===== src/rtl/seg_scan_decoder_pkg.sv =====
`default_nettype none
// ---------------------------------------------------------------------------
// seg_scan_decoder_pkg : shared sampler states, COM codes, 7-seg patterns  (rev 1.0)
// ---------------------------------------------------------------------------
package seg_scan_decoder_pkg;

  typedef enum logic [1:0] {
    WAIT_PHASE = 2'd0,
    SETTLE     = 2'd1,
    HOLD       = 2'd2
  } state_e;

  localparam logic [1:0] COM_BAD  = 2'b00;
  localparam logic [1:0] COM_TENS = 2'b01;
  localparam logic [1:0] COM_ONES = 2'b10;
  localparam logic [1:0] COM_IDLE = 2'b11;

  // Bit order g f e d c b a
  localparam logic [6:0] SEG_0    = 7'h3F;
  localparam logic [6:0] SEG_1    = 7'h06;
  localparam logic [6:0] SEG_2    = 7'h5B;
  localparam logic [6:0] SEG_3    = 7'h4F;
  localparam logic [6:0] SEG_4    = 7'h66;
  localparam logic [6:0] SEG_5    = 7'h6D;
  localparam logic [6:0] SEG_6    = 7'h7D;
  localparam logic [6:0] SEG_6_NT = 7'h7C;
  localparam logic [6:0] SEG_7    = 7'h07;
  localparam logic [6:0] SEG_8    = 7'h7F;
  localparam logic [6:0] SEG_9    = 7'h6F;
  localparam logic [6:0] SEG_9_NT = 7'h67;

endpackage
`default_nettype wire


===== src/rtl/seg7_to_bcd.sv =====
`default_nettype none
// ---------------------------------------------------------------------------
// seg7_to_bcd : combinational 7-segment pattern to BCD digit decoder  (rev 1.0)
// ---------------------------------------------------------------------------
module seg7_to_bcd (
  input  logic [6:0] seg_i,
  output logic [3:0] digit_o,
  output logic       ok_o
);
  import seg_scan_decoder_pkg::*;

  always_comb begin
    digit_o = 4'd0;
    ok_o    = 1'b1;
    case (seg_i)
      SEG_0:              digit_o = 4'd0;
      SEG_1:              digit_o = 4'd1;
      SEG_2:              digit_o = 4'd2;
      SEG_3:              digit_o = 4'd3;
      SEG_4:              digit_o = 4'd4;
      SEG_5:              digit_o = 4'd5;
      SEG_6, SEG_6_NT:    digit_o = 4'd6;
      SEG_7:              digit_o = 4'd7;
      SEG_8:              digit_o = 4'd8;
      SEG_9, SEG_9_NT:    digit_o = 4'd9;
      default:            ok_o    = 1'b0;
    endcase
  end

endmodule
`default_nettype wire


===== src/rtl/seg_scan_decoder.sv =====
`default_nettype none
// ---------------------------------------------------------------------------
// seg_scan_decoder : samples a 2-digit multiplexed 7-seg display into BCD  (rev 1.0)
// ---------------------------------------------------------------------------
module seg_scan_decoder #(
  parameter int STABLE_CYCLES  = 16,
  parameter int TIMEOUT_CYCLES = 1048576
) (
  input  logic       Sys_CLK,
  input  logic       Sys_RST,
  input  logic [7:0] SEG,
  input  logic [1:0] COM,
  output logic [3:0] Ten,
  output logic [3:0] One,
  output logic [7:0] Value,
  output logic       DP_H,
  output logic       DP_L,
  output logic       valid,
  output logic       update,
  output logic       err
);
  import seg_scan_decoder_pkg::*;

  localparam int CNT_W = (STABLE_CYCLES > 1) ? $clog2(STABLE_CYCLES) : 1;
  localparam int TO_W  = $clog2(TIMEOUT_CYCLES + 1);
  localparam logic [CNT_W-1:0] CNT_LAST = CNT_W'(STABLE_CYCLES - 1);
  localparam logic [TO_W-1:0]  TO_MAX   = TO_W'(TIMEOUT_CYCLES);

  logic [7:0] seg_m_q, seg_s_q, seg_p_q;
  logic [1:0] com_m_q, com_s_q, com_p_q;

  // Two-flop synchroniser plus one history stage for change detection
  always_ff @(posedge Sys_CLK or negedge Sys_RST) begin
    if (!Sys_RST) begin
      seg_m_q <= '0;
      seg_s_q <= '0;
      seg_p_q <= '0;
      com_m_q <= COM_IDLE;
      com_s_q <= COM_IDLE;
      com_p_q <= COM_IDLE;
    end else begin
      seg_m_q <= SEG;
      seg_s_q <= seg_m_q;
      seg_p_q <= seg_s_q;
      com_m_q <= COM;
      com_s_q <= com_m_q;
      com_p_q <= com_s_q;
    end
  end

  logic [3:0] w_dec_digit;
  logic       w_dec_ok;
  logic       w_changed;

  seg7_to_bcd u_dec (
    .seg_i   (seg_s_q[6:0]),
    .digit_o (w_dec_digit),
    .ok_o    (w_dec_ok)
  );

  assign w_changed = (seg_s_q != seg_p_q) || (com_s_q != com_p_q);

  state_e           state_q;
  logic [CNT_W-1:0] cnt_q;
  logic             err_q, drop_q, bad_q, cap_q, cap_ones_q, cap_dp_q;
  logic [3:0]       cap_dig_q;

  always_ff @(posedge Sys_CLK or negedge Sys_RST) begin
    if (!Sys_RST) begin
      state_q    <= WAIT_PHASE;
      cnt_q      <= '0;
      err_q      <= 1'b0;
      drop_q     <= 1'b0;
      bad_q      <= 1'b0;
      cap_q      <= 1'b0;
      cap_ones_q <= 1'b0;
      cap_dp_q   <= 1'b0;
      cap_dig_q  <= '0;
    end else begin
      err_q  <= 1'b0;
      drop_q <= 1'b0;
      bad_q  <= 1'b0;
      cap_q  <= 1'b0;
      if (com_s_q == COM_BAD) begin
        err_q   <= 1'b1;
        drop_q  <= 1'b1;
        state_q <= WAIT_PHASE;
        cnt_q   <= '0;
      end else begin
        case (state_q)
          WAIT_PHASE: begin
            if (com_s_q != COM_IDLE) begin
              state_q <= SETTLE;
              cnt_q   <= '0;
            end
          end
          SETTLE: begin
            if (com_s_q == COM_IDLE) begin
              state_q <= WAIT_PHASE;
            end else if (w_changed) begin
              cnt_q <= '0;
            end else if (cnt_q == CNT_LAST) begin
              state_q <= HOLD;
              if (w_dec_ok) begin
                cap_q      <= 1'b1;
                cap_ones_q <= (com_s_q == COM_ONES);
                cap_dig_q  <= w_dec_digit;
                cap_dp_q   <= seg_s_q[7];
              end else begin
                err_q  <= 1'b1;
                drop_q <= 1'b1;
                bad_q  <= 1'b1;
              end
            end else begin
              cnt_q <= cnt_q + CNT_W'(1);
            end
          end
          HOLD: begin
            if (com_s_q != com_p_q) state_q <= WAIT_PHASE;
          end
          default: state_q <= WAIT_PHASE;
        endcase
      end
    end
  end

  logic            tens_seen_q, ones_seen_q, tens_dp_q, ones_dp_q;
  logic [3:0]      tens_dig_q, ones_dig_q, ten_q, one_q;
  logic [7:0]      value_q, w_value;
  logic            dph_q, dpl_q, valid_q, update_q;
  logic [TO_W-1:0] to_cnt_q;
  logic            w_commit, w_diff;

  // tens*10 as tens*8 + tens*2, all in 8 bits
  assign w_value  = {1'b0, tens_dig_q, 3'b000} + {3'b000, tens_dig_q, 1'b0} + {4'b0000, ones_dig_q};
  assign w_commit = tens_seen_q && ones_seen_q;
  assign w_diff   = (w_value != value_q) || (tens_dp_q != dph_q) || (ones_dp_q != dpl_q);

  always_ff @(posedge Sys_CLK or negedge Sys_RST) begin
    if (!Sys_RST) begin
      tens_seen_q <= 1'b0;
      ones_seen_q <= 1'b0;
      tens_dig_q  <= '0;
      ones_dig_q  <= '0;
      tens_dp_q   <= 1'b0;
      ones_dp_q   <= 1'b0;
      ten_q       <= '0;
      one_q       <= '0;
      value_q     <= '0;
      dph_q       <= 1'b0;
      dpl_q       <= 1'b0;
      valid_q     <= 1'b0;
      update_q    <= 1'b0;
      to_cnt_q    <= '0;
    end else begin
      update_q <= 1'b0;
      if (to_cnt_q != TO_MAX) to_cnt_q <= to_cnt_q + TO_W'(1);
      if (w_commit) begin
        ten_q       <= tens_dig_q;
        one_q       <= ones_dig_q;
        value_q     <= w_value;
        dph_q       <= tens_dp_q;
        dpl_q       <= ones_dp_q;
        valid_q     <= 1'b1;
        update_q    <= !valid_q || w_diff;
        tens_seen_q <= 1'b0;
        ones_seen_q <= 1'b0;
        to_cnt_q    <= '0;
      end else if (to_cnt_q == TO_MAX) begin
        valid_q <= 1'b0;
      end
      if (drop_q) begin
        tens_seen_q <= 1'b0;
        ones_seen_q <= 1'b0;
      end else if (cap_q) begin
        if (cap_ones_q) begin
          ones_dig_q  <= cap_dig_q;
          ones_dp_q   <= cap_dp_q;
          ones_seen_q <= 1'b1;
        end else begin
          tens_dig_q  <= cap_dig_q;
          tens_dp_q   <= cap_dp_q;
          tens_seen_q <= 1'b1;
        end
      end
      if (bad_q) valid_q <= 1'b0;
    end
  end

  assign Ten    = ten_q;
  assign One    = one_q;
  assign Value  = value_q;
  assign DP_H   = dph_q;
  assign DP_L   = dpl_q;
  assign valid  = valid_q;
  assign update = update_q;
  assign err    = err_q;

endmodule
`default_nettype wire


===== config.mk =====
export PLATFORM = ihp-sg13g2
export DESIGN_NAME = seg_scan_decoder
export DESIGN_NICKNAME = d
export VERILOG_FILES = /design/src/rtl/seg_scan_decoder_pkg.sv /design/src/rtl/seg7_to_bcd.sv /design/src/rtl/seg_scan_decoder.sv
export SDC_FILE = /design/constraint.sdc
export NUM_CORES = 1
export LEC_CHECK = 0
export ABC_AREA = 1
export BUFFER_PORTS_ARGS = -buffer_cell sg13g2_buf_2
export CAP_MARGIN = 10
export CORE_MARGIN = 20
export CORE_UTILIZATION = 50
export CTS_CLUSTER_SIZE = 8
export DETAILED_ROUTE_END_ITERATION = 16
export PLACE_DENSITY = 0.74
export SLEW_MARGIN = 20
export SYNTH_ARGS = -nofsm -noshare
export SYNTH_HDL_FRONTEND = slang
export SYNTH_SLANG_ARGS = --single-unit

===== constraint.sdc =====
create_clock -name Sys_CLK -period 1.4 [get_ports Sys_CLK]
set_input_delay 0.14 -clock Sys_CLK [delete_from_list [all_inputs] [get_ports Sys_CLK]]
set_output_delay 0.14 -clock Sys_CLK [all_outputs]
set_load 0.02 [all_outputs]

; Yosys cells after proc, flatten, opt, wreduce, memory -nomap -nowiden
; Index checks and enable logic that the tools add are counted.
[totals]
regBits = 98
word_cells = 129
[classes]
muxes = 42
bitwise_logic = 5
n_addsub = 4
reduce_logical = 19
n_eq_ne = 31
[op_table]
columns = operator, count
row1 = $eq A7 B7 Y1 const B, 9
row2 = $mux W21, 2
row3 = $pmux W4 S9, 1
row4 = $mux W1, 26
row5 = $add A21 B1 Y21 const B, 1
row6 = $eq A21 B21 Y1 const B, 1
row7 = $ne A21 B21 Y1 const B, 1
row8 = $mux W4, 5
row9 = $ne A8 B8 Y1, 2
row10 = $eq A7 B3 Y1 const B, 2
row11 = $mux W2, 6
row12 = $ne A4 B4 Y1 const B, 3
row13 = $reduce_or A12 Y1, 1
row14 = $ne A3 B3 Y1 const B, 3
row15 = $add A7 B5 Y8, 1
row16 = $add A8 B4 Y8, 1
row17 = $pmux W4 S2, 1
row18 = $reduce_and A4 Y1, 2
row19 = $eq A7 B6 Y1 const B, 1
row20 = $eq A2 B2 Y1 const B, 3
row21 = $pmux W2 S3, 1
row22 = $reduce_and A3 Y1, 2
row23 = $reduce_and A6 Y1, 1
row24 = $reduce_bool A3 Y1, 2
row25 = other kinds (13), 23

; Longest topological paths before layout
; Gate-level depths: netlist of run 1.
[depth]
word_depth = 9
ltp_mapped = 12

; Modules after synthesis
; Synthesis of run 1 repeated with hierarchy kept, for this count alone.
[unflattened]
cells_unflattened = 430
hier_area_um2 = 7696.7
[modules_own_cells]
columns = mod, n_inst, cells_each, area_per_inst_um2
row1 = seg_scan_decoder, 1, 387, 7330.2
row2 = seg7_to_bcd, 1, 43, 366.5

; Worst setup path after synthesis of run 1
; OpenSTA, ideal clock, no wires.
[synth_path]
kind = flip-flop to flip-flop
start = register to_cnt_q[2]
end = register to_cnt_q[20]
arrival_time_ns = 1.338
path_buffers = 0
path_stages_with_launch = 11
setup_ns = 0.118
slack_ns = -0.056
cell_sequence = dfrbpq_1 > nand3_1 > nor2_2 > nand4_1 > nor3_2 > nand4_1 > nor3_2 > nand2_2 > nor2_2 > nand3_1 > nor2b_1
[synth_via]
elab_chain_cells = 3
[synth_rtl]
columns = element, line_no
row1 = from (decl), seg_scan_decoder.sv:131  ; logic [TO_W-1:0] to_cnt_q;
row2 = from (signal assigned), seg_scan_decoder.sv:157  ; if (to_cnt_q != TO_MAX) to_cnt_q <= to_cnt_q + TO_W'(1);
row3 = $add A21 B1 Y21, seg_scan_decoder.sv:157
row4 = $mux W21, seg_scan_decoder.sv:157
row5 = $mux W21, seg_scan_decoder.sv:158  ; if (w_commit) begin
; Parallel ways exist; a longest one is shown, timed or not. The select of a mux whose other input is x is not followed.
; A chain may end at the register's enable or synchronous reset.

; Worst setup path in the final report of run 1
[layout_path]
start = register tens_dig_q[0]
end = register update_q, in the netlist update
[layout_via]
elab_chain_cells = 7
[layout_rtl]
columns = element, line_no
row1 = from (decl), seg_scan_decoder.sv:128  ; logic [3:0] tens_dig_q, ones_dig_q, ten_q, one_q;
row2 = from (signal assigned), seg_scan_decoder.sv:181  ; tens_dig_q <= cap_dig_q;
row3 = $add A7 B5 Y8, seg_scan_decoder.sv:135  ; assign w_value = {1'b0, tens_dig_q, 3'b000} + {3'b000, tens_dig_q, 1'b0} + {4'b0000, ones_dig_q};
row4 = $add A8 B4 Y8, seg_scan_decoder.sv:135
row5 = $ne A8 B8 Y1, seg_scan_decoder.sv:137  ; assign w_diff = (w_value != value_q) || (tens_dp_q != dph_q) || (ones_dp_q != dpl_q);
row6 = $logic_or A1 B1 Y1 (2 in series), seg_scan_decoder.sv:137
row7 = $logic_or A1 B1 Y1, seg_scan_decoder.sv:165  ; update_q <= !valid_q || w_diff;
row8 = $mux W1, seg_scan_decoder.sv:158
row9 = to (signal assigned), seg_scan_decoder.sv:165
row10 = to (decl), seg_scan_decoder.sv:130  ; logic dph_q, dpl_q, valid_q, update_q;
; No other way between the ends.

==> impl_results.html, run 1 <==
<table>
<tr><th>Metric</th><th>Value</th></tr>
<tr><th colspan="2">Placed design</th></tr>
<tr><td>Input/output buffers</td><td>32</td></tr>
<tr><td>HPWL Detailed</td><td>between 8000 and 9000 um</td></tr>
<tr><td>Routability-driven placement congestion ratio</td><td>0.485</td></tr>
<tr><th colspan="2">Timing</th></tr>
<tr><td>Hold slack</td><td>between 150 and 200 ps</td></tr>
<tr><td>Final Critical Period</td><td>approximately 1500 ps</td></tr>
<tr><td>Setup repair after global routing missed its margin</td><td>yes</td></tr>
<tr><td>Period Utilization, post-route</td><td>1.08</td></tr>
<tr><td>Transition at the pin with the smallest max-transition slack</td><td>roughly 240 ps</td></tr>
<tr><td>Worst Setup Slack, final</td><td>-115 ps</td></tr>
<tr><td>Max-fanout violation count</td><td>1</td></tr>
<tr><td>Slew HR</td><td>0.906</td></tr>
<tr><td>Total of endpoints with negative setup slack in the final report</td><td>6</td></tr>
<tr><td>Upper clock frequency limit</td><td>660 MHz</td></tr>
<tr><td>Final max-slew violation count</td><td>0</td></tr>
<tr><td>Hold Violations, Final</td><td>0</td></tr>
<tr><td>Post-route clock skew</td><td>about 3.2 ps</td></tr>
<tr><th colspan="2">Detailed routing</th></tr>
<tr><td>Violation count after the first detailed-routing iteration</td><td>between 150 and 200</td></tr>
<tr><td>Total wire length</td><td>between 10000 and 15000 um</td></tr>
<tr><td>Total DRC errors in the routed layout</td><td>0</td></tr>
<tr><td>Via Count</td><td>roughly 3.2k</td></tr>
<tr><td>Vias/cell</td><td>~5.7</td></tr>
<tr><td>Detail Route Metal4 WL</td><td>around 270 um</td></tr>
<tr><td>Initial DRT Pass Iterations</td><td>4</td></tr>
<tr><td>Remaining antenna violation count</td><td>0</td></tr>
<tr><td>Wirelength per Cell</td><td>20.9 um</td></tr>
<tr><td>Wl on Metal2</td><td>6780 um</td></tr>
<tr><td>Metal3 Routed Length</td><td>around 4700 um</td></tr>
<tr><th colspan="2">Worst setup path</th></tr>
<tr><td>Slowest cell on the critical path</td><td>sg13g2_dfrbpq_2</td></tr>
<tr><td>CP peak stage delay</td><td>200 ps</td></tr>
<tr><td>Crit end category</td><td>register</td></tr>
<tr><td>Kind of start point of the critical path</td><td>register</td></tr>
<tr><td>Cell-by-cell trace of the critical path</td><td>nand2_1, inv_2, nand3_1, nand2_2, nand2b_1, o21ai_1, xnor2_1, xor2_1, nand3_1, nor2_1, nor2_1</td></tr>
<tr><td>Data arrival time at the worst-slack endpoint</td><td>1730 ps</td></tr>
<tr><td>Worst Path Buf+Inv</td><td>1</td></tr>
<tr><td>Maximum net fanout on the critical path</td><td>4</td></tr>
<tr><td>Path type of the worst setup path</td><td>register to register</td></tr>
<tr><td>Cell class contributing the biggest share of worst-path delay</td><td>simple AND/OR/NAND/NOR gates</td></tr>
<tr><td>Data required time at the worst endpoint</td><td>roughly 1600 ps</td></tr>
<tr><th colspan="2">Layout</th></tr>
<tr><td>Area used by multi-input combinational logic</td><td>2680 um^2</td></tr>
<tr><td>Post-layout nets</td><td>560</td></tr>
<tr><td>Number of diodes added for antenna fixing</td><td>0</td></tr>
<tr><td>Seq. cell area</td><td>approximately 4800 um^2</td></tr>
<tr><td>Share of post-route cells with drive strength above 1</td><td>0.189</td></tr>
<tr><td>Area added between synthesis and finish</td><td>21.6%</td></tr>
<tr><td>Filler cell count in the final layout</td><td>702</td></tr>
<tr><th colspan="2">Synth</th></tr>
<tr><td>Gate count of the mapped netlist</td><td>418</td></tr>
<tr><td>Mean cell area of the mapped netlist</td><td>18.3 um^2</td></tr>
<tr><td>Commonest register cell after synthesis</td><td>sg13g2_dfrbpq_1</td></tr>
<tr><td>Ys Warns</td><td>1</td></tr>
<tr><td>Yosys cell types</td><td>23</td></tr>
<tr><td>Syn_nets</td><td>430</td></tr>
<tr><td>Seq/Total Area, Yosys</td><td>0.622</td></tr>
<tr><td>Mapped cell area</td><td>7640 um^2</td></tr>
<tr><td>#FFs+latches synth</td><td>between 90 and 100</td></tr>
<tr><th colspan="2">Global route</th></tr>
<tr><td>Initial antenna violation count</td><td>0</td></tr>
<tr><td>Vias in the first global route</td><td>roughly 3.2k</td></tr>
<tr><td>GRT Util Overall</td><td>0.0611</td></tr>
<tr><td>Largest net degree at the start of global routing</td><td>17</td></tr>
<tr><td>Aggregate global routing overflow</td><td>0</td></tr>
<tr><td>Global-route wire length before repair</td><td>between 15000 and 20000 um</td></tr>
<tr><th colspan="2">Floorplan</th></tr>
<tr><td>Die Ht</td><td>roughly 160 um</td></tr>
<tr><td>Area of the die</td><td>between 20000 and 30000 um^2</td></tr>
<tr><td>Initial standard-cell utilization of the core</td><td>0.528</td></tr>
<tr><td>Number of core rows</td><td>31</td></tr>
<tr><td>Well-Tap Cells</td><td>0</td></tr>
<tr><td>I/O pin count</td><td>33</td></tr>
<tr><td>Chip Width</td><td>between 150 and 200 um</td></tr>
<tr><td>Core region area</td><td>~14000 um^2</td></tr>
<tr><th colspan="2">Power</th></tr>
<tr><td>P_leak</td><td>roughly 380 nW</td></tr>
<tr><td>Power density cells</td><td>roughly 600 nW/um^2</td></tr>
<tr><td>Peak supply drop</td><td>just over 8 mV</td></tr>
<tr><td>Total power of the final layout</td><td>5.65 mW</td></tr>
<tr><th colspan="2">Clock tree</th></tr>
<tr><td>Maximum number of buffers from clock root to sink</td><td>2</td></tr>
<tr><td>Total number of H-tree levels</td><td>4</td></tr>
<tr><td>Clk sink count</td><td>97</td></tr>
<tr><td>Clock Latency Late Sink</td><td>between 300 and 400 ps</td></tr>
<tr><td>CTS tree</td><td>done</td></tr>
<tr><td>Library cell used as clock root buffer</td><td>sg13g2_buf_4</td></tr>
<tr><td>Clock transition at the registers of the reported paths</td><td>40 ps</td></tr>
<tr><td>Number of clock buffers inserted by TritonCTS</td><td>17</td></tr>
<tr><th colspan="2">Hold path</th></tr>
<tr><td>Path type of the worst min-delay path</td><td>input port to asynchronous set/reset pin</td></tr>
<tr><th colspan="2">Job</th></tr>
<tr><td>Reported max-cap violation count</td><td>0</td></tr>
<tr><th colspan="2">Run status</th></tr>
<tr><td>Outcome</td><td>complete, but fails checks</td></tr>
<tr><td>Violations in the final reports</td><td>max-fanout violations, negative setup slack</td></tr>
</table>
[placed cells by master, fill, tap and decap left out, drive strengths merged, types with 2 or more instances in the layout]
cell type / netlist / layout
nor2b: 11 / 11
xor2: 15 / 15
nor2: 44 / 44
and2: 2 / 2
nand3: 14 / 14
inv: 51 / 66
o21ai: 27 / 27
xnor2: 12 / 12
nand2: 48 / 48
mux2: 12 / 12
dlygate4sd3: 0 / 10
buf: 7 / 125
nand4: 12 / 12
nand2b: 7 / 7
a21oi: 14 / 14
nor4: 7 / 7
dfrbpq: 97 / 97
nor3: 35 / 35
[synthesized netlist by cell type (2+ instances only)]
| cell type | instances | area [um^2] |
|---|---|---|
| sg13g2_a21oi_1 | 14 | 127 |
| sg13g2_nor2_1 | 42 | 305 |
| sg13g2_nor2b_1 | 11 | 99.8 |
| sg13g2_nor4_1 | 7 | 76.2 |
| sg13g2_nand2_2 | 2 | 21.8 |
| sg13g2_buf_1 | 7 | 50.8 |
| sg13g2_o21ai_1 | 27 | 245 |
| sg13g2_inv_1 | 51 | 278 |
| sg13g2_nand4_1 | 12 | 131 |
| sg13g2_xnor2_1 | 12 | 174 |
| sg13g2_nand3_1 | 14 | 127 |
| sg13g2_nor3_1 | 32 | 290 |
| sg13g2_and2_1 | 2 | 18.1 |
| sg13g2_mux2_1 | 12 | 218 |
| sg13g2_nor3_2 | 3 | 49.0 |
| sg13g2_nand2_1 | 46 | 334 |
| sg13g2_nand2b_1 | 7 | 63.5 |
| sg13g2_xor2_1 | 15 | 218 |
| sg13g2_dfrbpq_1 | 97 | 4750 |
| sg13g2_nor2_2 | 2 | 21.8 |
[what timing repair did]
item,in CTS,in global routing
endpoints found under the hold margin,10,0
hold buffers,10,0
setup buffers,25,12
setup endpoints to repair,5,24
gates cloned,0,0
pin swaps,5,20
resized for setup,6,41
[power breakdown]
part	internal, mW	switching, mW	total (mW)
sequential	3.78	0.0214	3.81
clock	0.894	0.683	1.58
combinational	0.107	0.161	0.268
[path summary, 6_finish.rpt]
check,start,to,slack (ps),cells after the start
setup / recovery,tens_dig_q[0]$_DFFE_PN0P_,update$_DFF_PN0_,-120,11
hold / removal,Sys_RST,seg_s_q[4]$_DFF_PN0_,160,2
setup reg to reg,tens_dig_q[0]$_DFFE_PN0P_,update$_DFF_PN0_,-120,11
hold reg to reg,seg_m_q[0]$_DFF_PN0_,seg_s_q[0]$_DFF_PN0_,190,0
max in group asynchronous,Sys_RST,to_cnt_q[16]$_DFFE_PN0P_,900,3
min in group Sys_CLK,seg_m_q[0]$_DFF_PN0_,seg_s_q[0]$_DFF_PN0_,190,0
[sequential cells by signal, indices dropped and copies added, names as in the netlist, 4 cells and up]
| name | flops |
|---|---|
| Ten | 4 |
| seg_m_q | 8 |
| One | 4 |
| cap_dig_q | 4 |
| ones_dig_q | 4 |
| seg_p_q | 8 |
| tens_dig_q | 4 |
| to_cnt_q | 21 |
| Value | 7 |
| cnt_q | 4 |
| seg_s_q | 8 |
[final cells by class]
class | count | share of cell area
timing repair buffer | 118 | 0.115
clock inverter | 15 | 0.00879
sequential | 97 | 0.514
inverter | 51 | 0.0312
clock buffer | 17 | 0.0422
multi-input combinational | 263 | 0.289
[layer usage]
| layer | GRT usage | part of all wire | up-vias |
|---|---|---|---|
| Metal4 | 0 | 0.023 | 0 |
| Metal2 | 0.163 | 0.58 | 1419 |
| Metal1 | - | - | 1731 |
| Metal5 | 0 | 0 | - |
| Metal3 | 0.0901 | 0.40 | 53 |
[per-stage QoR]
step / cells / area [um^2] / setup slack, ps / utilization / setup TNS (ps)
2_1_floorplan: 418 / 7640 / -55.6 / - / -114
3_3_place_gp: 490 / 8250 / 20.4 / 0.570 / 0
3_5_place_dp: 490 / 8250 / -35.0 / 0.570 / -61.3
4_1_cts: 557 / 9080 / -28.4 / 0.628 / -32.4
5_1_grt: 561 / 9290 / -217 / 0.643 / -1420
6_report: 561 / 9290 / -115 / 0.643 / -449
[logic make-up (layout without fill, tap and decap cells)]
| kind of cell | after synthesis | count (layout) | share of synthesized area |
|---|---|---|---|
| and+or+nand+nor | 182 | 182 | 0.205 |
| DFF | 97 | 97 | 0.622 |
| buffers and inverters | 58 | 201 | 0.0430 |
| AOI/OAI and AO/OA | 42 | 42 | 0.0501 |
| xor gates and xnor gates | 27 | 27 | 0.0513 |
| muxes | 12 | 12 | 0.0285 |
Note: power is estimated with default switching activity, not from simulation.
==> run 2, diff against run 1 <==
--- a/config.mk
+++ b/config.mk
@@ -6,7 +6,8 @@
 export NUM_CORES = 1
 export LEC_CHECK = 0
 export ABC_AREA = 1
-export BUFFER_PORTS_ARGS = -buffer_cell sg13g2_buf_2
+export ABC_CLOCK_PERIOD_IN_PS = 1400
+export BUFFER_PORTS_ARGS = -buffer_cell sg13g2_buf_1
 export CAP_MARGIN = 10
 export CORE_MARGIN = 20
 export CORE_UTILIZATION = 50
==> run 2 against run 1 <==
  * Fmax increased by 2.6%
  * Utilization decreased by 1.2 points
  * Clock-buffer cell count unchanged
  * Sequential cell count unchanged
  * Sequential power about the same
  * Largest cell class unchanged
  * Critical path type unchanged
  * Routed wire length decreased by 1.0%
  * Non-clock buffer count decreased by 9
  * Critical endpoint is now to_cnt_q[20]$_DFFE_PN0P_
  * The run still ends with max-fanout violations, negative setup slack unresolved
  * Power about the same
  * Largest power group unchanged
  * Sequential share of layout area increased by 0.91 points
==> impl_results.html, run 2 (synthesis results as in run 1) <==
<table>
<tr><th>Metric</th><th>Value</th></tr>
<tr><th colspan="2">Worst setup path</th></tr>
<tr><td>Stages on the worst setup path</td><td>10 (was 11)</td></tr>
<tr><td>Cell-by-cell trace of the critical path</td><td>nand3_1, nor2_2, nand4_1, nor3_2, nand4_1, nor3_2, nand2_2, nor2_2, nand3_1, nor2b_1 (was nand2_1, inv_2, nand3_1, nand2_2, nand2b_1, o21ai_1, xnor2_1, xor2_1, nand3_1, nor2_1, nor2_1)</td></tr>
<tr><td>Maximum net fanout on the critical path</td><td>4 (unchanged)</td></tr>
<tr><td>Data arrival time at the worst-slack endpoint</td><td>1710 ps (was 1730 ps)</td></tr>
<tr><td>Worst Path Buf+Inv</td><td>0 (was 1)</td></tr>
<tr><td>CP peak stage delay</td><td>190 ps (was 200 ps)</td></tr>
<tr><td>Path type of the worst setup path</td><td>register to register (unchanged)</td></tr>
<tr><td>Number of cells on the worst reg-to-reg path</td><td>10 (was 11)</td></tr>
<tr><td>Kind of start point of the critical path</td><td>register (unchanged)</td></tr>
<tr><td>Slowest cell on the critical path</td><td>sg13g2_dfrbpq_2 (unchanged)</td></tr>
<tr><td>Data required time at the worst endpoint</td><td>1630 ps (was 1620 ps)</td></tr>
<tr><td>Cell class contributing the biggest share of worst-path delay</td><td>simple AND/OR/NAND/NOR gates (unchanged)</td></tr>
<tr><td>Crit end category</td><td>register (unchanged)</td></tr>
<tr><th colspan="2">Detailed routing</th></tr>
<tr><td>Total wire length</td><td>11600 um (was 11700 um)</td></tr>
<tr><td>Remaining antenna violation count</td><td>0 (unchanged)</td></tr>
<tr><td>Violation count after the first detailed-routing iteration</td><td>166 (was 186)</td></tr>
<tr><td>Vias/cell</td><td>5.78 (was 5.71)</td></tr>
<tr><td>Wl on Metal2</td><td>6330 um (was 6780 um)</td></tr>
<tr><td>Highest routed metal layer</td><td>Metal4 (unchanged)</td></tr>
<tr><td>Via Count</td><td>3188 (was 3203)</td></tr>
<tr><td>Metal3 Routed Length</td><td>4740 um (was 4680 um)</td></tr>
<tr><td>Detail Route Metal4 WL</td><td>538 um (was 267 um)</td></tr>
<tr><td>Total DRC errors in the routed layout</td><td>0 (unchanged)</td></tr>
<tr><td>Initial DRT Pass Iterations</td><td>5 (was 4)</td></tr>
<tr><td>Wirelength per Cell</td><td>21.0 um (was 20.9 um)</td></tr>
<tr><th colspan="2">Hold path</th></tr>
<tr><td>Path type of the worst min-delay path</td><td>input port to asynchronous set/reset pin (unchanged)</td></tr>
<tr><th colspan="2">Timing</th></tr>
<tr><td>Setup repair after global routing missed its margin</td><td>yes (unchanged)</td></tr>
<tr><td>Final Critical Period</td><td>1480 ps (was 1520 ps)</td></tr>
<tr><td>Max-fanout violation count</td><td>1 (unchanged)</td></tr>
<tr><td>Slew HR</td><td>0.909 (was 0.906)</td></tr>
<tr><td>Period Utilization, post-route</td><td>1.05 (was 1.08)</td></tr>
<tr><td>Total of endpoints with negative setup slack in the final report</td><td>7 (was 6)</td></tr>
<tr><td>Worst Setup Slack, final</td><td>-76.3 ps (was -115 ps)</td></tr>
<tr><td>Transition at the pin with the smallest max-transition slack</td><td>229 ps (was 236 ps)</td></tr>
<tr><td>Upper clock frequency limit</td><td>677 MHz (was 660 MHz)</td></tr>
<tr><td>Post-route clock skew</td><td>11.2 ps (was 3.18 ps)</td></tr>
<tr><td>Final max-slew violation count</td><td>0 (unchanged)</td></tr>
<tr><td>Setup TNS</td><td>-286 ps (was -449 ps)</td></tr>
<tr><td>Hold Violations, Final</td><td>0 (unchanged)</td></tr>
<tr><th colspan="2">Global route</th></tr>
<tr><td>Largest net degree at the start of global routing</td><td>17 (unchanged)</td></tr>
<tr><td>Initial antenna violation count</td><td>0 (unchanged)</td></tr>
<tr><td>Global-route wire length before repair</td><td>18500 um (was 18900 um)</td></tr>
<tr><td>Vias in the first global route</td><td>3152 (was 3215)</td></tr>
<tr><td>Aggregate global routing overflow</td><td>0 (unchanged)</td></tr>
<tr><td>GRT Util Overall</td><td>0.0602 (was 0.0611)</td></tr>
<tr><th colspan="2">Clock tree</th></tr>
<tr><td>Library cell used as clock root buffer</td><td>sg13g2_buf_4 (unchanged)</td></tr>
<tr><td>Maximum number of buffers from clock root to sink</td><td>2 (unchanged)</td></tr>
<tr><td>CTS tree</td><td>done (unchanged)</td></tr>
<tr><td>Clk sink count</td><td>97 (unchanged)</td></tr>
<tr><td>Number of clock buffers inserted by TritonCTS</td><td>17 (unchanged)</td></tr>
<tr><td>Total number of H-tree levels</td><td>4 (unchanged)</td></tr>
<tr><td>Clock Latency Late Sink</td><td>350 ps (was 340 ps)</td></tr>
<tr><td>Clock transition at the registers of the reported paths</td><td>40 ps (about the same)</td></tr>
<tr><th colspan="2">Floorplan</th></tr>
<tr><td>Number of core rows</td><td>31 (unchanged)</td></tr>
<tr><td>I/O pin count</td><td>33 (unchanged)</td></tr>
<tr><td>Area of the die</td><td>26800 um^2 (unchanged)</td></tr>
<tr><td>Well-Tap Cells</td><td>0 (unchanged)</td></tr>
<tr><td>Die Ht</td><td>164 um (unchanged)</td></tr>
<tr><td>Initial standard-cell utilization of the core</td><td>0.528 (unchanged)</td></tr>
<tr><td>Core region area</td><td>14500 um^2 (unchanged)</td></tr>
<tr><td>Chip Width</td><td>164 um (unchanged)</td></tr>
<tr><th colspan="2">Layout</th></tr>
<tr><td>Number of diodes added for antenna fixing</td><td>0 (unchanged)</td></tr>
<tr><td>Post-layout instance count excluding filler cells</td><td>552 (was 561)</td></tr>
<tr><td>Fraction of the core area covered by cells at the end of the flow</td><td>0.631 (was 0.643)</td></tr>
<tr><td>Register with the most flip-flops</td><td>to_cnt_q (unchanged)</td></tr>
<tr><td>Leading cell type in the layout, fill and taps excluded</td><td>sg13g2_buf_1 (was sg13g2_dfrbpq_1)</td></tr>
<tr><td>Post-layout nets</td><td>551 (was 560)</td></tr>
<tr><td>Flip-flop count of the largest register after layout</td><td>21 (unchanged)</td></tr>
<tr><td>Most frequent cells in the layout</td><td>91 x sg13g2_buf_1, 89 x sg13g2_dfrbpq_1, 61 x sg13g2_inv_1 (was 86 x sg13g2_dfrbpq_1, 66 x sg13g2_buf_1, 59 x sg13g2_inv_1)</td></tr>
<tr><td>Area added between synthesis and finish</td><td>19.4% (was 21.6%)</td></tr>
<tr><td>Share of post-route cells with drive strength above 1</td><td>0.116 (was 0.189)</td></tr>
<tr><th colspan="2">Run status</th></tr>
<tr><td>Outcome</td><td>complete, but fails checks (unchanged)</td></tr>
<tr><td>Violations in the final reports</td><td>max-fanout violations, negative setup slack (unchanged)</td></tr>
<tr><th colspan="2">Placed design</th></tr>
<tr><td>Routability-driven placement congestion ratio</td><td>0.481 (was 0.485)</td></tr>
<tr><td>Input/output buffers</td><td>32 (unchanged)</td></tr>
<tr><td>HPWL Detailed</td><td>8300 um (was 8270 um)</td></tr>
<tr><td>Worst slack after detailed placement</td><td>-31.8 ps (was -35.0 ps)</td></tr>
<tr><td>DP Cell Count</td><td>486 (was 490)</td></tr>
<tr><th colspan="2">Job</th></tr>
<tr><td>Reported max-cap violation count</td><td>0 (unchanged)</td></tr>
<tr><th colspan="2">Power</th></tr>
<tr><td>Peak supply drop</td><td>10.9 mV (was 8.20 mV)</td></tr>
<tr><td>P_leak</td><td>391 nW (was 381 nW)</td></tr>
<tr><td>Power density cells</td><td>620 nW/um^2 (was 608 nW/um^2)</td></tr>
<tr><td>Total power of the final layout</td><td>5.65 mW (about the same)</td></tr>
</table>
## run 2: changes by cell type in the layout (fill, tap and decap cells not counted), moves of 2 or more
cell	before	now
sg13g2_dfrbpq_1	86	89
sg13g2_buf_2	38	6
sg13g2_nor2_2	8	5
sg13g2_dfrbpq_2	11	8
sg13g2_buf_1	66	91
sg13g2_nor3_1	24	26
sg13g2_inv_1	59	61
sg13g2_inv_2	7	5
sg13g2_nor3_2	11	9
sg13g2_nor2_1	36	39
## run 2: timing repair
action / in CTS / in global routing
endpoints found under the setup margin: 2 / 19
endpoints found under the hold margin: 10 / 0
gates resized for setup: 7 / 30
setup buffers: 8 / 17
pin swaps: 4 / 22
hold buffers: 10 / 0
## run 2: path summary, 6_finish.rpt
path,startpoint,end,slack [ps]
setup / recovery,to_cnt_q[2]$_DFFE_PN0P_,to_cnt_q[20]$_DFFE_PN0P_,-80
hold / removal,Sys_RST,com_m_q[0]$_DFF_PN1_,170
setup reg to reg,to_cnt_q[2]$_DFFE_PN0P_,to_cnt_q[20]$_DFFE_PN0P_,-80
hold reg to reg,com_m_q[0]$_DFF_PN1_,com_s_q[0]$_DFF_PN1_,190
max in group asynchronous,Sys_RST,update$_DFF_PN0_,900
min in group Sys_CLK,com_m_q[0]$_DFF_PN1_,com_s_q[0]$_DFF_PN1_,190
## run 2: report_power, final
part / internal, mW / switching [mW]
registers: 3.78 / 0.0205
clock network: 0.896 / 0.688
logic: 0.0946 / 0.166
total: 4.77 / 0.875
## run 2: worst register-to-register path: stages (launching register included)
cell and delay (ps):
sg13g2_dfrbpq_2 190, sg13g2_nand3_1 120, sg13g2_nor2_2 80, sg13g2_nand4_1 150
sg13g2_nor3_2 130, sg13g2_nand4_1 160, sg13g2_nor3_2 170, sg13g2_nand2_2 90
sg13g2_nor2_2 100, sg13g2_nand3_1 90, sg13g2_nor2b_1 90
## run 2: layout make-up
class                   instances  area [um^2]
multi-input cells             263         2670
inverters                      51          287
clock inverters                15         81.6
fillers                       697         5340
flip-flops and latches         97         4770
repair buffers                109          925
clock buffers                  17          392
## run 2: metal layers
layer	GRT usage	up-vias
Metal5	0	-
Metal4	0	0
Metal3	0.0928	91
Metal2	0.155	1384
Metal1	-	1713
## run 2: metrics by stage
stage,hold slack (ps),area (um^2)
after global routing,156,9120
after CTS,171,8860
final,166,9120
after floorplan,172,7640
after detailed placement,184,8150
after global placement,184,8150
==> run 3, diff against run 2 <==
--- a/config.mk
+++ b/config.mk
@@ -14,6 +14,7 @@
 export CTS_CLUSTER_SIZE = 8
 export DETAILED_ROUTE_END_ITERATION = 16
 export PLACE_DENSITY = 0.74
+export RECOVER_POWER = 100
 export SLEW_MARGIN = 20
 export SYNTH_ARGS = -nofsm -noshare
 export SYNTH_HDL_FRONTEND = slang
==> run 3 against run 2 <==
  * The run still ends with max-fanout violations, negative setup slack unresolved
  * First-iteration DRC count is 6.6% higher
  * Non-clock buffer count stayed put
  * Sequential share of layout area is 0.23 points higher
  * Clock skew hardly changed
  * Sequential power hardly changed
  * Largest power group unchanged
  * Critical endpoint unchanged
  * Clock-buffer cell count stayed put
  * Power is 0.11% lower
  * Setup slack worse by 3.4 ps
  * Largest cell class unchanged
  * Via count is 0.47% higher
  * Fmax is 0.23% lower
  * Critical path depth stayed put
==> impl_results.html, run 3 (synthesis results as in run 1) <==
<table>
<tr><th>Metric</th><th>Value</th></tr>
<tr><th colspan="2">Clock tree</th></tr>
<tr><td>Clock transition at the registers of the reported paths</td><td>40 ps (about the same)</td></tr>
<tr><td>CTS tree</td><td>done (unchanged)</td></tr>
<tr><td>Maximum number of buffers from clock root to sink</td><td>2 (unchanged)</td></tr>
<tr><td>Library cell used as clock root buffer</td><td>sg13g2_buf_4 (unchanged)</td></tr>
<tr><td>Clk sink count</td><td>97 (unchanged)</td></tr>
<tr><td>Number of clock buffers inserted by TritonCTS</td><td>17 (unchanged)</td></tr>
<tr><td>Clock Latency Late Sink</td><td>350 ps (about the same)</td></tr>
<tr><td>Total number of H-tree levels</td><td>4 (unchanged)</td></tr>
<tr><th colspan="2">Global route</th></tr>
<tr><td>Vias in the first global route</td><td>3152 (unchanged)</td></tr>
<tr><td>Largest net degree at the start of global routing</td><td>17 (unchanged)</td></tr>
<tr><td>Global-route wire length before repair</td><td>18500 um (unchanged)</td></tr>
<tr><td>GRT Util Overall</td><td>0.0602 (unchanged)</td></tr>
<tr><td>Aggregate global routing overflow</td><td>0 (unchanged)</td></tr>
<tr><td>Initial antenna violation count</td><td>0 (unchanged)</td></tr>
<tr><th colspan="2">Floorplan</th></tr>
<tr><td>Chip Width</td><td>164 um (unchanged)</td></tr>
<tr><td>Area of the die</td><td>26800 um^2 (unchanged)</td></tr>
<tr><td>Die Ht</td><td>164 um (unchanged)</td></tr>
<tr><td>Initial standard-cell utilization of the core</td><td>0.528 (unchanged)</td></tr>
<tr><td>Number of core rows</td><td>31 (unchanged)</td></tr>
<tr><td>Well-Tap Cells</td><td>0 (unchanged)</td></tr>
<tr><td>Core region area</td><td>14500 um^2 (unchanged)</td></tr>
<tr><td>I/O pin count</td><td>33 (unchanged)</td></tr>
<tr><th colspan="2">Detailed routing</th></tr>
<tr><td>Total wire length</td><td>11600 um (about the same)</td></tr>
<tr><td>Via Count</td><td>3203 (was 3188)</td></tr>
<tr><td>Total DRC errors in the routed layout</td><td>0 (unchanged)</td></tr>
<tr><td>Violation count after the first detailed-routing iteration</td><td>177 (was 166)</td></tr>
<tr><td>Vias/cell</td><td>5.80 (was 5.78)</td></tr>
<tr><td>Wirelength per Cell</td><td>21.1 um (was 21.0 um)</td></tr>
<tr><td>Initial DRT Pass Iterations</td><td>4 (was 5)</td></tr>
<tr><td>Remaining antenna violation count</td><td>0 (unchanged)</td></tr>
<tr><th colspan="2">Worst setup path</th></tr>
<tr><td>CP endpoint</td><td>to_cnt_q[20]$_DFFE_PN0P_ (unchanged)</td></tr>
<tr><td>Cell class contributing the biggest share of worst-path delay</td><td>simple AND/OR/NAND/NOR gates (unchanged)</td></tr>
<tr><td>Cell-by-cell trace of the critical path</td><td>nand3_1, nor2_2, nand4_1, nor3_2, nand4_1, nor3_2, nand2_2, nor2_2, nand3_1, nor2b_1 (unchanged)</td></tr>
<tr><td>Path type of the worst setup path</td><td>register to register (unchanged)</td></tr>
<tr><td>Worst Path Buf+Inv</td><td>0 (unchanged)</td></tr>
<tr><td>CP peak stage delay</td><td>190 ps (about the same)</td></tr>
<tr><td>Data arrival time at the worst-slack endpoint</td><td>1710 ps (about the same)</td></tr>
<tr><td>Stages on the worst setup path</td><td>10 (unchanged)</td></tr>
<tr><td>Maximum net fanout on the critical path</td><td>4 (unchanged)</td></tr>
<tr><td>Slowest cell on the critical path</td><td>sg13g2_dfrbpq_2 (unchanged)</td></tr>
<tr><td>Data required time at the worst endpoint</td><td>1630 ps (about the same)</td></tr>
<tr><td>Reg2Reg Capture Point</td><td>to_cnt_q[20]$_DFFE_PN0P_ (unchanged)</td></tr>
<tr><td>Worst setup path startpoint</td><td>to_cnt_q[2]$_DFFE_PN0P_ (unchanged)</td></tr>
<tr><td>Kind of start point of the critical path</td><td>register (unchanged)</td></tr>
<tr><td>Setup slack on the worst flop-to-flop path</td><td>-80 ps (about the same)</td></tr>
<tr><td>Number of cells on the worst reg-to-reg path</td><td>10 (unchanged)</td></tr>
<tr><td>R2r startpoint</td><td>to_cnt_q[2]$_DFFE_PN0P_ (unchanged)</td></tr>
<tr><td>Crit end category</td><td>register (unchanged)</td></tr>
<tr><th colspan="2">Layout</th></tr>
<tr><td>Area added between synthesis and finish</td><td>18.8% (was 19.4%)</td></tr>
<tr><td>Number of diodes added for antenna fixing</td><td>0 (unchanged)</td></tr>
<tr><td>Post-route design area</td><td>9070 um^2 (was 9120 um^2)</td></tr>
<tr><td>Register with the most flip-flops</td><td>to_cnt_q (unchanged)</td></tr>
<tr><td>Flip-flop count of the largest register after layout</td><td>21 (unchanged)</td></tr>
<tr><td>Most frequent cells in the layout</td><td>97 x sg13g2_buf_1, 90 x sg13g2_dfrbpq_1, 62 x sg13g2_inv_1 (was 91 x sg13g2_buf_1, 89 x sg13g2_dfrbpq_1, 61 x sg13g2_inv_1)</td></tr>
<tr><td>Post-layout nets</td><td>551 (unchanged)</td></tr>
<tr><td>Share of post-route cells with drive strength above 1</td><td>0.0978 (was 0.116)</td></tr>
<tr><td>Filler cell count in the final layout</td><td>707 (was 697)</td></tr>
<tr><td>Leading cell type in the layout, fill and taps excluded</td><td>sg13g2_buf_1 (unchanged)</td></tr>
<tr><th colspan="2">Timing</th></tr>
<tr><td>Transition at the pin with the smallest max-transition slack</td><td>230 ps (was 229 ps)</td></tr>
<tr><td>Setup TNS</td><td>-417 ps (was -286 ps)</td></tr>
<tr><td>Hold slack</td><td>191 ps (was 166 ps)</td></tr>
<tr><td>Slew HR</td><td>0.908 (was 0.909)</td></tr>
<tr><td>Hold Violations, Final</td><td>0 (unchanged)</td></tr>
<tr><td>Post-route clock skew</td><td>11.0 ps (was 11.2 ps)</td></tr>
<tr><td>Total of endpoints with negative setup slack in the final report</td><td>12 (was 7)</td></tr>
<tr><td>Worst Setup Slack, final</td><td>-79.7 ps (was -76.3 ps)</td></tr>
<tr><td>Upper clock frequency limit</td><td>676 MHz (was 677 MHz)</td></tr>
<tr><td>Final max-slew violation count</td><td>0 (unchanged)</td></tr>
<tr><td>Final Critical Period</td><td>1480 ps (about the same)</td></tr>
<tr><td>Max-fanout violation count</td><td>1 (unchanged)</td></tr>
<tr><td>Period Utilization, post-route</td><td>1.06 (was 1.05)</td></tr>
<tr><td>Setup repair after global routing missed its margin</td><td>yes (unchanged)</td></tr>
<tr><th colspan="2">Job</th></tr>
<tr><td>Reported max-cap violation count</td><td>0 (unchanged)</td></tr>
<tr><th colspan="2">Power</th></tr>
<tr><td>Power density cells</td><td>622 nW/um^2 (was 620 nW/um^2)</td></tr>
<tr><td>Relative contribution of combinational cells to total power</td><td>0.046 (about the same)</td></tr>
<tr><td>Proportion of total power due to net switching</td><td>0.155 (about the same)</td></tr>
<tr><td>Sequential share of power</td><td>0.674 (was 0.673)</td></tr>
<tr><td>P_leak</td><td>391 nW (about the same)</td></tr>
<tr><td>Sw power</td><td>0.873 mW (was 0.875 mW)</td></tr>
<tr><td>Clock network power share</td><td>0.280 (about the same)</td></tr>
<tr><td>Internal Power</td><td>4.77 mW (about the same)</td></tr>
<tr><td>Peak supply drop</td><td>11.3 mV (was 10.9 mV)</td></tr>
<tr><th colspan="2">Placed design</th></tr>
<tr><td>Area after detailed placement</td><td>8150 um^2 (unchanged)</td></tr>
<tr><td>Worst slack after detailed placement</td><td>-31.8 ps (unchanged)</td></tr>
<tr><td>Routability-driven placement congestion ratio</td><td>0.481 (unchanged)</td></tr>
<tr><td>Input/output buffers</td><td>32 (unchanged)</td></tr>
<tr><td>HPWL Detailed</td><td>8300 um (unchanged)</td></tr>
<tr><th colspan="2">Run status</th></tr>
<tr><td>Outcome</td><td>complete, but fails checks (unchanged)</td></tr>
<tr><td>Violations in the final reports</td><td>max-fanout violations, negative setup slack (unchanged)</td></tr>
<tr><th colspan="2">Hold path</th></tr>
<tr><td>Path type of the worst min-delay path</td><td>input port to asynchronous set/reset pin (unchanged)</td></tr>
</table>
[run 3: repair_timing]
action | in CTS | in global routing
gates cloned | 0 | 0
endpoints found under the hold margin | 10 | 0
resized for setup | 7 | 30
endpoints found under the setup margin | 2 | 19
pin swaps | 4 | 22
hold buffers | 10 | 0
setup buffers | 8 | 17
[run 3: final cells by class]
class	count	area, um^2	area share
Clock buffer	17	392	0.0432
Clock inverter	15	81.6	0.00900
Inverter	51	285	0.0314
Multi-Input combinational cell	263	2650	0.292
Sequential cell	97	4760	0.525
Timing Repair Buffer	109	900	0.0992
[run 3: power by group through the flow]
stage / clock [mW] / combinational (mW) / sequential (mW)
2_1_floorplan: 0 / 0.129 / 3.84
3_5_place_dp: 0 / 0.215 / 3.84
4_1_cts: 1.62 / 0.232 / 3.80
5_1_grt: 1.73 / 0.292 / 3.80
6_report: 1.58 / 0.258 / 3.80
3_3_place_gp: 0 / 0.205 / 3.84
[run 3: worst min-delay path by stage]
| stage | start | end | slack [ps] |
|---|---|---|---|
| global placement | seg_m_q[0]$_DFF_PN0_ | seg_s_q[0]$_DFF_PN0_ | 180 |
| CTS | Sys_RST | com_m_q[1]$_DFF_PN1_ | 170 |
| floorplan | SEG[0] | seg_m_q[0]$_DFF_PN0_ | 170 |
| finish | Sys_RST | com_p_q[0]$_DFF_PN1_ | 190 |
| global route | Sys_RST | com_p_q[0]$_DFF_PN1_ | 170 |
| detailed placement | com_m_q[0]$_DFF_PN1_ | com_s_q[0]$_DFF_PN1_ | 180 |
[run 3: through the flow]
step | util | total power, mW | cells
5_1_grt | 0.628 | 5.82 | 552
4_1_cts | 0.613 | 5.65 | 536
3_5_place_dp | 0.564 | 4.05 | 486
6_report | 0.628 | 5.64 | 552
2_1_floorplan | - | 3.97 | 418
3_3_place_gp | 0.564 | 4.04 | 486
[run 3: per-layer routing]
metal   vias to the layer above  wire (um)  share of wire  global-route usage
Metal5                        -          0              0                   0
Metal4                        0        446          0.038                   0
Metal3                       97       4760           0.41              0.0928
Metal2                     1391       6430           0.55               0.155
Metal1                     1715          -              -                   -
